[src/rtl/ddc_out_formatter.sv]
// Buffers decimated DDC I/Q pairs in a small FIFO and serialises them as I then Q words
// on one valid/ready output bus, with a sticky flag for pairs lost to a full buffer.
module ddc_out_formatter #(
  parameter int DATABITWIDTH = 16,
  parameter int FIFODEPTH    = 8,
  parameter int PTRBITWIDTH  = 3
) (
  input  logic                    clk,
  input  logic                    rst,
  input  logic                    ddc_flag,
  input  logic [DATABITWIDTH-1:0] ddc_i_data,
  input  logic [DATABITWIDTH-1:0] ddc_q_data,
  input  logic                    out_ready,
  input  logic                    clr_overflow,
  output logic [DATABITWIDTH-1:0] out_data,
  output logic                    out_valid,
  output logic                    out_iq_sel,
  output logic [PTRBITWIDTH:0]    fifo_level,
  output logic                    overflow
);

  localparam int                ENTRYBITS  = 2 * DATABITWIDTH;
  localparam logic [PTRBITWIDTH:0]   FULL_COUNT = (PTRBITWIDTH + 1)'(FIFODEPTH);
  localparam logic [PTRBITWIDTH:0]   CNT_ONE    = (PTRBITWIDTH + 1)'(1);
  localparam logic [PTRBITWIDTH-1:0] PTR_ONE    = PTRBITWIDTH'(1);

  typedef enum logic [1:0] {
    ST_IDLE   = 2'd0,
    ST_SEND_I = 2'd1,
    ST_SEND_Q = 2'd2
  } state_t;

  logic [ENTRYBITS-1:0] mem [FIFODEPTH];

  state_t                 state_q, state_d;
  logic [PTRBITWIDTH-1:0] wr_ptr_q, wr_ptr_d;
  logic [PTRBITWIDTH-1:0] rd_ptr_q, rd_ptr_d;
  logic [PTRBITWIDTH:0]   count_q, count_d;
  logic [ENTRYBITS-1:0]   hold_q, hold_d;
  logic                   out_valid_q, out_valid_d;
  logic                   out_iq_sel_q, out_iq_sel_d;
  logic                   overflow_q, overflow_d;

  logic fifo_empty;
  logic fifo_full;
  logic transfer;
  logic pop;
  logic push_acc;
  logic drop;

  always_comb begin
    state_d      = state_q;
    out_valid_d  = out_valid_q;
    out_iq_sel_d = out_iq_sel_q;
    pop          = 1'b0;

    fifo_empty = (count_q == '0);
    fifo_full  = (count_q == FULL_COUNT);
    transfer   = out_valid_q & out_ready;

    case (state_q)
      ST_IDLE: begin
        if (!fifo_empty) begin
          pop          = 1'b1;
          state_d      = ST_SEND_I;
          out_valid_d  = 1'b1;
          out_iq_sel_d = 1'b0;
        end
      end
      ST_SEND_I: begin
        if (transfer) begin
          state_d      = ST_SEND_Q;
          out_iq_sel_d = 1'b1;
        end
      end
      ST_SEND_Q: begin
        if (transfer) begin
          // Refill straight from the FIFO so a waiting pair follows with no bubble.
          if (!fifo_empty) begin
            pop          = 1'b1;
            state_d      = ST_SEND_I;
            out_iq_sel_d = 1'b0;
          end else begin
            state_d      = ST_IDLE;
            out_valid_d  = 1'b0;
            out_iq_sel_d = 1'b0;
          end
        end
      end
      default: begin
        state_d      = ST_IDLE;
        out_valid_d  = 1'b0;
        out_iq_sel_d = 1'b0;
      end
    endcase

    // A pop frees the head slot this cycle, so a full FIFO can still take the new pair.
    push_acc = ddc_flag & (~fifo_full | pop);
    drop     = ddc_flag & ~push_acc;

    hold_d   = pop ? mem[rd_ptr_q] : hold_q;
    wr_ptr_d = push_acc ? (wr_ptr_q + PTR_ONE) : wr_ptr_q;
    rd_ptr_d = pop ? (rd_ptr_q + PTR_ONE) : rd_ptr_q;

    count_d = count_q;
    case ({push_acc, pop})
      2'b10:   count_d = count_q + CNT_ONE;
      2'b01:   count_d = count_q - CNT_ONE;
      default: count_d = count_q;
    endcase

    overflow_d = overflow_q;
    if (drop) begin
      overflow_d = 1'b1;
    end else if (clr_overflow) begin
      overflow_d = 1'b0;
    end
  end

  always_ff @(posedge clk) begin
    if (!rst) begin
      state_q      <= ST_IDLE;
      wr_ptr_q     <= '0;
      rd_ptr_q     <= '0;
      count_q      <= '0;
      hold_q       <= '0;
      out_valid_q  <= 1'b0;
      out_iq_sel_q <= 1'b0;
      overflow_q   <= 1'b0;
    end else begin
      state_q      <= state_d;
      wr_ptr_q     <= wr_ptr_d;
      rd_ptr_q     <= rd_ptr_d;
      count_q      <= count_d;
      hold_q       <= hold_d;
      out_valid_q  <= out_valid_d;
      out_iq_sel_q <= out_iq_sel_d;
      overflow_q   <= overflow_d;
    end
  end

  // Storage needs no reset: pointers and count define what is live.
  always_ff @(posedge clk) begin
    if (rst && push_acc) begin
      mem[wr_ptr_q] <= {ddc_i_data, ddc_q_data};
    end
  end

  assign out_data   = out_iq_sel_q ? hold_q[DATABITWIDTH-1:0] : hold_q[ENTRYBITS-1:DATABITWIDTH];
  assign out_valid  = out_valid_q;
  assign out_iq_sel = out_iq_sel_q;
  assign fifo_level = count_q;
  assign overflow   = overflow_q;

endmodule

[config.mk]
export PLATFORM = asap7
export DESIGN_NAME = ddc_out_formatter
export DESIGN_NICKNAME = d
export VERILOG_FILES = /design/src/rtl/ddc_out_formatter.sv
export SDC_FILE = /design/constraint.sdc
export NUM_CORES = 1
export LEC_CHECK = 0
export BUFFER_PORTS_ARGS = -buffer_cell BUFx2_ASAP7_75t_R
export CAP_MARGIN = 10
export CORE_MARGIN = 1
export CORE_UTILIZATION = 50
export CORNER = WC
export DETAILED_ROUTE_END_ITERATION = 7
export GPL_TIMING_DRIVEN = 0
export PLACE_DENSITY = 0.68
export SYNTH_ARGS = -nofsm -noshare
export SYNTH_HDL_FRONTEND = slang
export SYNTH_SLANG_ARGS = --single-unit
[constraint.sdc]
# times in ps, capacitances in fF
create_clock -name clk -period 469 [get_ports clk]
set_input_delay 23.45 -clock clk [delete_from_list [all_inputs] [get_ports clk]]
set_output_delay 23.45 -clock clk [all_outputs]
set_load 0.5 [all_outputs]
---- After elaboration in Yosys (flattened, before gate mapping) ----
Memory sizes are Yosys's and may differ from the RTL's. A register that Yosys moved wholly into a read port is not among the register bits.
Cells that the tools add are included.
storage, ports and cells
  input port bits ......................... 37
  bits in latches ......................... 0
  register bits ........................... 15
  memory bits (writable) .................. 256
  bits in read-only memories .............. 0
  output and inout port bits .............. 23
  memories ................................ 1
memory list
  memory  depth  bits a word  rd ports  clocked after Yosys merged registers in  write ports  line  source
  mem     8      32           1         1                                        1            33    logic [ENTRYBITS-1:0] mem [FIFODEPTH];
operators by class
  reduce and logical (&&, ||, !) cells .... 8
  shift-type cells ........................ 0
  $lt $le $gt $ge ......................... 0
  div/mod/pow operators ................... 0
  multiply operators ...................... 0
  multiplexer cells ....................... 22
  add/subtract/negate cells ............... 4
  equal/unequal tests ..................... 9
  bitwise logic cells ..................... 7
operators with widths
  operator                                           number
  2-to-1 mux 16 bit                                  1
  2-to-1 mux 1 bit                                   13
  inequality test 2 bit (second input constant)      4
  one-hot mux 4 bit (2 select lines)                 1
  adder 3 x 1 -> 3 bit (second input constant)       2
  2-to-1 mux 2 bit                                   3
  one-hot mux 1 bit (3 select lines)                 2
  one-hot mux 2 bit (3 select lines)                 1
  adder 4 x 1 -> 4 bit (second input constant)       1
  == test 2 x 1 -> 1 bit (second input constant)     2
  == test 2 bit (second input constant)              2
  == test 4 bit (second input constant)              1
  zero test 4 bit                                    1
  AND reduction 4 bit                                1
  nonzero test 2 bit                                 2
  subtractor 4 x 1 -> 4 bit (second input constant)  1
  bitwise AND 1 bit                                  3
  inverter 1 bit                                     3
  AND reduction 3 bit                                1
  zero test 2 bit                                    1
  one-hot mux 1 bit (2 select lines)                 1
  logical AND 1 bit                                  1
  zero test 1 bit                                    1
  OR 1 bit                                           1

---- Depth between registers and ports, before layout ----
Gate-level depths: netlist of run 1.
  word-level depth ........................ 9
  depth in mapped cells ................... 9
  gate-level depth less buffers ........... 9

---- Worst setup path after synthesis of run 1 ----
No wires, ideal clock.
  path type ............................... flip-flop to flip-flop
  from .................................... reg count_q[0], in the netlist fifo_level[0]
  to ...................................... reg count_q[2], in the netlist fifo_level[2]
  stages on the path, launching flop included .. 10
  clock period less this slack ............ 487.1 ps
  arrival time ............................ 458.8 ps
  path slack .............................. -18.1 ps
  setup time .............................. 28.3 ps
  data required time ...................... 440.7 ps
  path through ............................ DFFHQNx1 AND3x1 AND2x2 OR4x1 INVx1 FAx1 AO211x2 AO31x2 AND3x1 OA21x2
between the ends
  word-level cells in the longest chain between the ends .. 8
  elaborated cells between the ends (all ways) .. 14
  those cells by class .................... 2 x add/sub; 3 x eq/ne; 4 x mux; 3 x bitwise; 2 x reduce/logical
ends and longest elaborated chain
  what                                                                      line    source
  start: declaration                                                        38      logic [PTRBITWIDTH:0] count_q, count_d;
  start signal: assignment                                                  134     count_q <= count_d;
  zero test 4 bit                                                           57      fifo_empty = (count_q == '0);
  2-to-1 mux 1 bit                                                          63, 79
  2-to-1 mux 1 bit                                                          77      if (transfer) begin
  one-hot mux 1 bit (2 select lines)                                        61      case (state_q)
  OR 1 bit                                                                  98      push_acc = ddc_flag & (~fifo_full | pop);
  bitwise AND 1 bit                                                         98
  == test 2 x 1 -> 1 bit or == test 2 bit (tied branches)                   106     case ({push_acc, pop})
  one-hot mux 4 bit (2 select lines) or nonzero test 2 bit (tied branches)  n/a
Several ways; a longest one is shown, not always the timed one.
A chain may end at the register's enable or synchronous reset.

==> results of run 1 <==
==> synth_stat cells <==
cell type  number
OA21x2        210
OR3x1          72
AO32x1         33
OA211x2       130
AND4x1         67
AOI21x1         4
INVx4           1
AND3x1         11
OAI21x1         2
DFFHQNx1      302
AO21x1         75
BUFx6f          4
OR4x1         195
OAI22x1         1
NOR2x1          2
OR5x1           2
XNOR2x2         2
INVx2           1
AO31x2          2
NAND2x1       153
AND2x2         12
AND4x2          3
BUFx2         160
AO211x2         1
INVx1         303
FAx1            1
BUFx3          40
==> worst max-delay path by stage <==
stage	endpoint
2_1_floorplan	fifo_level[1]
4_1_cts	out_data[9]
5_1_grt	fifo_level[2]
3_3_place_gp	fifo_level[1]
3_5_place_dp	fifo_level[1]
6_report	hold_q[6]
==> flip-flops by register name, indices dropped and copies added, names as in the netlist <==
register	flops
hold_q	32
rd_ptr_q	3
state_q	2
out_valid	1
wr_ptr_q	3
mem	256
overflow	1
fifo_level	4
==> area by class of cell <==
class	instances	area, um^2	area share (%)
multi-input cells	978	98.4	40.5
flip-flops and latches	302	88.1	36.2
plain buffers	203	15.9	6.53
repair buffers	185	13.5	5.56
inverters	305	13.4	5.51
clock buffers	65	9.54	3.92
well taps	152	4.43	1.82
==> through the flow <==
stage	total power [mW]	std cells
after floorplan	1.50	1789
after global placement	1.67	1999
after detailed placement	1.67	1999
after CTS	2.18	2163
after global routing	2.26	2190
final	2.20	2190
==> report_power, final <==
| part | switching, mW | internal [mW] | total, mW |
|---|---|---|---|
| logic | 0.394 | 0.404 | 0.799 |
| clock network | 0.218 | 0.293 | 0.511 |
| registers | 0.0678 | 0.824 | 0.893 |
| total | 0.680 | 1.52 | 2.20 |
==> placed cells by master, fill, tap and decap left out, types with 36 or more instances in the layout <==
master      n
OR3x1      72
BUFx8      36
INVx1     302
BUFx2     345
OA211x2   130
NAND2x1   153
AO21x1     75
AND4x1     67
DFFHQNx1  302
BUFx3      50
OR4x1     195
OA21x2    210
==> worst max-delay path, delay by kind of cell, from the launching register on <==
kind / cells / cell delay (ps)
AND/OR/NAND/NOR: 2 / 82
buffers and inverters: 4 / 182
AO/OA/AOI/OAI: 2 / 105
flip-flops: 1 / 75
==> repair_timing <==
item / CTS / global route
resized for setup: 0 / 13
setup buffers: 4 / 11
pin swaps: 2 / 3
hold endpoints to repair: 266 / 25
hold buffers: 95 / 17
endpoints found under the setup margin: 2 / 132
==> cells by family (layout without fill, tap and decap cells) <==
group           after synthesis  after routing
xor+xnor                      2              2
flops                       302            302
fa+ha+maj                     1              1
buf+inv                     509            758
simple gates                517            517
compound gates              458            458
==> per-layer routing <==
layer	up-vias	share of wire (%)	global-route usage, %
M3	1685	46	29.7
M4	195	14	4.73
M6	2	0.19	0
M5	9	4.3	4.64
M1	6606	-	-
M7	-	0	0
M2	9884	35	35.7
==> metrics.cfg, run 1 <==
[setup_path]
r2r-end = hold_q[6]
critPathKind = reg2reg
reg2reg_depth = 8
slowest_delay_ps = 75
critPathCaptureType = register
start_kind = register
worstPathMaxFanout = 10
rr_startpoint = rd_ptr_q[0]
startpoint = rd_ptr_q[0]
crit_arrival_ps = 601
crit_slowest_cell = DFFHQNx1
path_cells = BUFx3, BUFx3, BUFx3, NAND2x1, OA211x2, OR3x1, AO32x1, BUFx2
crit_top_cell = BUFx3
r2r_setup_slack_ps = 5
required_ps = 606

[sta]
rsz0062_at_grt = yes
worst_pin_slew_ps = 111
slew_headroom_pct = 65.3
hold_viol = 0
max_freq_mhz = 2160
drv_slew = 0
skew_ps = 11.8
period_share_pct = 98.9
tns_ps = 0
fin_crit_ps = 464
layout_setup_ws_ps = 5.37
whs_ps = 7.51
setup_viol = 0

[grt]
grt_first_pass_wirelength_mm = 9.44
grt.overflow.total = 0
grt_use_total_pct = 15.3
grt_pass1_vias = 15465
grt_max_degree = 12

[logic_synthesis]
synth_comb_area_leader = simple AND/OR/NAND/NOR gates
synth.avg_cell_area_um2 = 0.120
ys_seq_area_share_pct = 40.9
ys_top_cells_by_area = DFFHQNx1 (41%), OA21x2 (9.9%), OR4x1 (9.2%)
ys_types = 27
yosys_warnings = 1
syn_inst = 1789
synth_largest_area_cell = DFFHQNx1
synth_compound_area_share_pct = 22.5
synth-xor-area-share_pct = 0.149
synthAdderAreaFrac_pct = 0.0947
yosys.area_share.simple_pct = 22.8
synth_nets = 1827
ys_seq_elements = 302
netlist_area_um2 = 215
synthDominantCellAreaShare_pct = 40.9

[layout]
finish.utilization_pct = 57.3
area_growth_pct = 12.9
design_area_um2 = 243
antenna_cells = 0
layout-drive-gt1-share_pct = 40.1
fin_nets = 2053
n_fill_cell = 2310

[placed_design]
place_congestion = 0.639
pre_cts_ws_ps = -32.8
dp_hpwl_mm = 4.61
portBuffers = 58
placed_area_um2 = 224

[die]
die_y_um = 22.8
dieArea_um2 = 518
fp.dieW_um = 22.8
ios = 60
core_um2 = 424
floorplan.initialDensity_pct = 50.8
rows = 76

[routing]
drtAntennaViolNets = 0
wl_per_cell_um = 3.06
routed-wl-m3_mm = 3.08
dr_wl_m4_um = 969
routed_via_density = 8.39
wl_m2_mm = 2.35
drtPass1Iterations = 4
num_vias = 18381
drc = 0
drtIter0Drc = 492
drt-total-wl_mm = 6.70

[worst_hold_path]
min_path_cells = 5
worst_hold_startpoint = ddc_q_data[6]
hp-class = in2reg
min_to = mem[6][6]

[clocking]
max-clock-path-buffers = 3
htree_levels = 2
cts-root-buf = BUFx4
cts_sinks = 302
clkLatencyLatePin_ps = 146
cts.reportedPaths.clkPinSlew_ps = 23
cts_made_buffers = 40
cts_tree = built

[power]
peakVddDrop_mv = 3.82
cellPowerDensity_nw_per_um2 = 9060
power.leakage_nw = 3160

[job]
cap_violations = 0

[outcome]
status = finished, final reports clean

(Power assumes the default switching activity.)
==> run 2, diff against run 1 <==
--- a/config.mk
+++ b/config.mk
@@ -7,6 +7,7 @@
 export LEC_CHECK = 0
 export BUFFER_PORTS_ARGS = -buffer_cell BUFx2_ASAP7_75t_R
 export CAP_MARGIN = 10
+export CORE_ASPECT_RATIO = 0.75
 export CORE_MARGIN = 1
 export CORE_UTILIZATION = 50
 export CORNER = WC
==> run 2 against run 1 <==
Clock-buffer cell count is 37 lower. First-iteration DRC count shrank 4.7%. Flip-flop and latch count did not move. Cell area fell by 2.8%. Combinational power is 4.1% lower. Clock power shrank 8.2%. Sequential share of layout area rose by 1.0 points. Routed wire length decreased by 8.9%. Cell count shrank 5.1%. Maximum frequency down 0.27%. Largest cell class unchanged. Largest power group unchanged.
==> metrics.cfg, run 2 (synthesis gave the netlist of run 1 again) <==
[setup_path]
required_ps = 571  ; -35 ps
reg2reg_depth = 8  ; unchanged
critPathCaptureType = register
worstPathMaxFanout = 10  ; unchanged
r2r-end = mem[1][27]
r2r_setup_slack_ps = 4  ; about the same
rr_startpoint = out_valid
start_kind = register
crit_arrival_ps = 567  ; -33 ps
critPathKind = reg2reg

[placed_design]
dp_hpwl_mm = 4.47  ; -3.2%
portBuffers = 58  ; unchanged
place_congestion = 0.623  ; -2.4%

[layout]
final_common_cell = DFFHQNx1
area_growth_pct = 9.77
multi_input_area_um2 = 98.4  ; unchanged
finish.utilization_pct = 55.5  ; -1.8 points
n_fill_cell = 2222  ; -3.8%
layout_common_cells = DFFHQNx1 (302), INVx1 (301), BUFx2 (290), OA21x2 (210), OR4x1 (195)
layout-drive-gt1-share_pct = 37.3  ; -2.7 points
fin_nets = 1975  ; -3.8%
antenna_cells = 0  ; unchanged
regMostFlops = mem
regArea_um2 = 88.1  ; unchanged
largest_reg_flops = 256  ; unchanged

[power]
p_switching_mw = 0.648  ; -4.6%
cellPowerDensity_nw_per_um2 = 8970  ; -0.90%
power_mw = 2.12  ; -3.6%
p_int_mw = 1.47  ; -3.2%
power_frac_seq_pct = 41.8  ; +1.3 points
swShare_pct = 30.5  ; -0.32 points
combinationalPowerShare_pct = 36.1  ; -0.2 points
peakVddDrop_mv = 3.16  ; -17%
p_clk_share_pct = 22.1  ; -1.1 points
power.leakage_nw = 3070  ; -2.7%

[routing]
num_vias = 17174  ; -6.6%
drtIter0Drc = 469  ; -4.7%
drt-total-wl_mm = 6.10  ; -8.9%
drtAntennaViolNets = 0  ; unchanged
drtPass1Iterations = 4  ; unchanged
routed_via_density = 8.26  ; -1.6%
wl_per_cell_um = 2.94  ; -4.0%
drc = 0  ; unchanged

[sta]
max_freq_mhz = 2150  ; -0.27%
worst_pin_slew_ps = 105  ; -6.01 ps
setup_viol = 0  ; unchanged
rsz0062_at_grt = no
tns_ps = 0  ; unchanged
period_share_pct = 99.1  ; +0.26 points
drv_slew = 0  ; unchanged
fin_crit_ps = 465  ; +1.23 ps
whs_ps = 2.02  ; -5.49 ps
hold_viol = 0  ; unchanged
slew_headroom_pct = 67.2  ; +1.9 points
skew_ps = 14.6  ; +2.88 ps

[die]
ios = 60  ; unchanged
dieArea_um2 = 519  ; +0.17%
fp.dieW_um = 26.0  ; +14%
die_y_um = 20.0  ; -12%
core_um2 = 426  ; +0.45%
rows = 66  ; -13%
floorplan.initialDensity_pct = 50.5  ; -0.23 points

[clocking]
cts-root-buf = BUFx8
cts_sinks = 302  ; unchanged
cts_made_buffers = 18  ; -55%
htree_levels = 1  ; -1
clkLatencyLatePin_ps = 132  ; -14 ps
cts_tree = built
max-clock-path-buffers = 3  ; unchanged
cts.reportedPaths.clkPinSlew_ps = 25  ; +3 ps

[grt]
grt_max_degree = 24  ; +12
grt_pass1_vias = 14593  ; -5.6%
grt_first_pass_wirelength_mm = 8.73  ; -7.5%
grt.overflow.total = 0  ; unchanged
grt_use_total_pct = 13.7  ; -1.6 points

[worst_hold_path]
min_path_cells = 4  ; -1
worst_hold_startpoint = ddc_q_data[4]
hp-class = in2reg
min_to = mem[4][4]

[outcome]
status = finished, final reports clean

[job]
cap_violations = 0  ; unchanged

-- run 2: changes by cell type in the layout (fill, tap and decap cells not counted), sizes merged --
cell	change
BUF	-93
CKINVDC	+1
INV	+1
-- run 2: per-stage QoR --
step / area [um^2] / setup slack, ps / instances
6_report: 237 / 4.13 / 2079
3_3_place_gp: 224 / -30.9 / 1979
3_5_place_dp: 224 / -37.1 / 1979
4_1_cts: 236 / 1.11 / 2069
2_1_floorplan: 216 / -8.15 / 1789
5_1_grt: 237 / 0.459 / 2079
-- run 2: cell type report --
| cell class | count | share of cell area, % |
|---|---|---|
| Tap cell | 132 | 1.63 |
| Multi-Input combinational cell | 978 | 41.6 |
| Clock inverter | 2 | 0.210 |
| Inverter | 305 | 5.68 |
| Timing Repair Buffer | 129 | 3.98 |
| Clock buffer | 28 | 3.02 |
| Sequential cell | 302 | 37.2 |
| Buffer | 203 | 6.64 |
-- run 2: how the worst max path moves through the flow --
stage,startpoint,endpoint,slack (ps),depth (start not counted)
floorplan,fifo_level[0],fifo_level[1],-8,9
global placement,fifo_level[0],fifo_level[1],-31,9
detailed placement,fifo_level[0],fifo_level[1],-37,9
CTS,fifo_level[0],fifo_level[1],1,9
global route,state_q[1],mem[3][4],0.5,8
finish,out_valid,mem[1][27],4,8
-- run 2: timing repair --
item | 4_1_cts | 5_1_grt
gates resized for setup | 1 | 2
pin swaps | 2 | 4
hold buffers | 54 | 5
setup endpoints to repair | 12 | 3
endpoints found under the hold margin | 222 | 5
setup buffers | 6 | 6
-- run 2: critical path: stages (launching register included) --
cell      delay (ps)
DFFHQNx1          91
INVx4             26
AO21x1            35
BUFx6f            32
AO21x1            34
BUFx6f            33
AND3x1            70
BUFx2             70
OA21x2            44
-- run 2: power groups by stage --
stage | clock network (mW) | logic [mW] | registers, mW
6_report | 0.469 | 0.766 | 0.888
5_1_grt | 0.484 | 0.797 | 0.893
4_1_cts | 0.468 | 0.751 | 0.888
3_5_place_dp | 0 | 0.737 | 0.910
3_3_place_gp | 0 | 0.732 | 0.908
2_1_floorplan | 0 | 0.600 | 0.900
-- run 2: layer usage --
| metal | routed length [um] | part of all wire [%] | vias up | track usage (%) |
|---|---|---|---|---|
| M7 | 0 | 0 | - | 0 |
| M6 | 14 | 0.23 | 0 | 0 |
| M5 | 140 | 2.3 | 9 | 2.08 |
| M4 | 996 | 16 | 139 | 5.43 |
| M3 | 2630 | 43 | 1387 | 24.6 |
| M2 | 2320 | 38 | 9202 | 35.0 |
| M1 | - | - | 6437 | - |
==> run 3, diff against run 2 <==
--- a/config.mk
+++ b/config.mk
@@ -11,9 +11,10 @@
 export CORE_MARGIN = 1
 export CORE_UTILIZATION = 50
 export CORNER = WC
+export CTS_CLUSTER_SIZE = 30
 export DETAILED_ROUTE_END_ITERATION = 7
 export GPL_TIMING_DRIVEN = 0
-export PLACE_DENSITY = 0.68
+export PLACE_DENSITY_LB_ADDON = 0.05
 export SYNTH_ARGS = -nofsm -noshare
 export SYNTH_HDL_FRONTEND = slang
 export SYNTH_SLANG_ARGS = --single-unit
==> run 3 against run 2 <==
Sequential share of layout area shrank 0.17 points. Clock skew down 1.9 ps. Flip-flop and latch count unchanged. Routed wire length rose by 4.6%. Worst hold slack better by 0.70 ps. Die area is the same. Highest routed layer unchanged.
==> metrics.cfg, run 3 (synthesis gave the netlist of run 1 again) <==
[setup_path]
critPathCaptureType = register
crit_arrival_ps = 574  ; +7 ps
start_kind = register
required_ps = 574  ; +3 ps
worstPathMaxFanout = 10  ; unchanged
critPathKind = reg2reg

[sta]
hold_viol = 0  ; unchanged
setup_viol = 0  ; unchanged
fin_crit_ps = 469  ; +3.96 ps
max_freq_mhz = 2130  ; -0.84%
drv_slew = 0  ; unchanged
rsz0062_at_grt = yes
tns_ps = 0  ; unchanged
skew_ps = 12.7  ; -1.91 ps
period_share_pct = 100  ; +0.84 points
slew_headroom_pct = 63.3  ; -3.8 points
worst_pin_slew_ps = 117  ; +12.3 ps

[layout]
fin_nets = 1978  ; +0.15%
layout-drive-gt1-share_pct = 37.6  ; +0.26 points
antenna_cells = 0  ; unchanged
finish.utilization_pct = 55.7  ; +0.26 points
layout_common_cells = INVx1 (302), DFFHQNx1 (302), BUFx2 (279), OA21x2 (210), OR4x1 (195)
area_growth_pct = 10.3
regMostFlops = mem
largest_reg_flops = 256  ; unchanged
n_fill_cell = 2290  ; +3.1%

[routing]
drt-total-wl_mm = 6.38  ; +4.6%
num_vias = 17528  ; +2.1%
routed_via_density = 8.41  ; +1.8%
drtAntennaViolNets = 0  ; unchanged
drc = 0  ; unchanged
drtIter0Drc = 431  ; -8.1%
wl_per_cell_um = 3.06  ; +4.4%
drtPass1Iterations = 4  ; unchanged

[clocking]
cts_sinks = 302  ; unchanged
cts_made_buffers = 18  ; unchanged
htree_levels = 1  ; unchanged
clkLatencyLatePin_ps = 128  ; -4 ps
max-clock-path-buffers = 3  ; unchanged
cts.reportedPaths.clkPinSlew_ps = 24  ; -2 ps
cts_tree = built
cts-root-buf = BUFx8

[power]
cellPowerDensity_nw_per_um2 = 9000  ; +0.25%
peakVddDrop_mv = 3.18  ; +0.79%
power_mw = 2.14  ; +0.71%
power.leakage_nw = 3120  ; +1.6%

[job]
cap_violations = 0  ; unchanged

[die]
fp.dieW_um = 26.0  ; unchanged
core_um2 = 426  ; unchanged
die_y_um = 20.0  ; unchanged
dieArea_um2 = 519  ; unchanged
rows = 66  ; unchanged
floorplan.initialDensity_pct = 50.5  ; unchanged
ios = 60  ; unchanged

[grt]
grt_pass1_vias = 14704  ; +0.76%
grt_max_degree = 25  ; +4.2%
grt_first_pass_wirelength_mm = 8.99  ; +3.0%
grt.overflow.total = 0  ; unchanged
grt_use_total_pct = 14.2  ; +0.56 points

[placed_design]
portBuffers = 58  ; unchanged
dp_hpwl_mm = 4.60  ; +3.1%
place_congestion = 0.613  ; -1.7%

[outcome]
status = finished, final reports clean

[worst_hold_path]
hp-class = in2reg

==> run 3: changes by cell type in the layout (fill, tap and decap cells not counted), sizes merged <==
cell,delta
INV,+1
BUF,+4
==> run 3: repair_timing <==
action | 4_1_cts | 5_1_grt
hold buffers | 58 | 2
setup endpoints to repair | 7 | 101
pin swaps | 4 | 4
endpoints found under the hold margin | 238 | 2
resized for setup | 2 | 38
setup buffers | 5 | 9
==> run 3: layout make-up <==
cell class	count	area (um^2)	share of cell area, %
buffer	203	16.6	6.97
clock buffer	29	7.04	2.96
clock inverter	3	0.583	0.245
inverter	305	13.4	5.64
multi-input combinational	978	98.5	41.4
sequential	302	88.1	37.1
tap	132	3.85	1.62
timing repair buffer	132	9.62	4.05
==> run 3: report_power, final <==
group          switching (mW)  internal, mW
Clock                   0.218         0.245
Combinational           0.385         0.399
Sequential             0.0630         0.824
Total                   0.666          1.47
==> run 3: worst max-delay path: stages (launching register included) <==
cell and delay [ps]:
DFFHQNx1 89, AND3x4 58, BUFx2 33, NAND2x1 23, AO21x1 34, BUFx6f 32, AND4x1 74, BUFx3 57
OA21x2 40
==> run 3: path summary, 6_finish.rpt <==
path	start	endpoint	slack, ps	cells past startpoint
worst max-delay path	fifo_level[0]	mem[7][3]	0.2	8
worst min register to register	mem[3][6]	mem[3][6]	100	2
worst min-delay path	ddc_q_data[6]	mem[4][6]	3	4
worst max register to register	fifo_level[0]	mem[7][3]	0.2	8
==> run 3: routing by layer <==
layer,GRT usage (%),vias to the layer above,wire length [um]
M1,-,6445,-
M2,36.3,9526,2490
M3,25.6,1417,2710
M4,6.16,138,1040
M5,1.93,2,142
M6,0,0,4
M7,0.0322,-,0
==> run 3: through the flow <==
stage          std cells  hold WS, ps  setup slack [ps]  cell area [um^2]
2_1_floorplan       1789         41.2             -8.15               216
3_3_place_gp        1979         66.8             -37.4               224
3_5_place_dp        1979         67.2             -41.9               224
4_1_cts             2074        0.406             -2.19               236
5_1_grt             2084        0.543             -13.3               238
6_report            2084         2.72             0.179               238
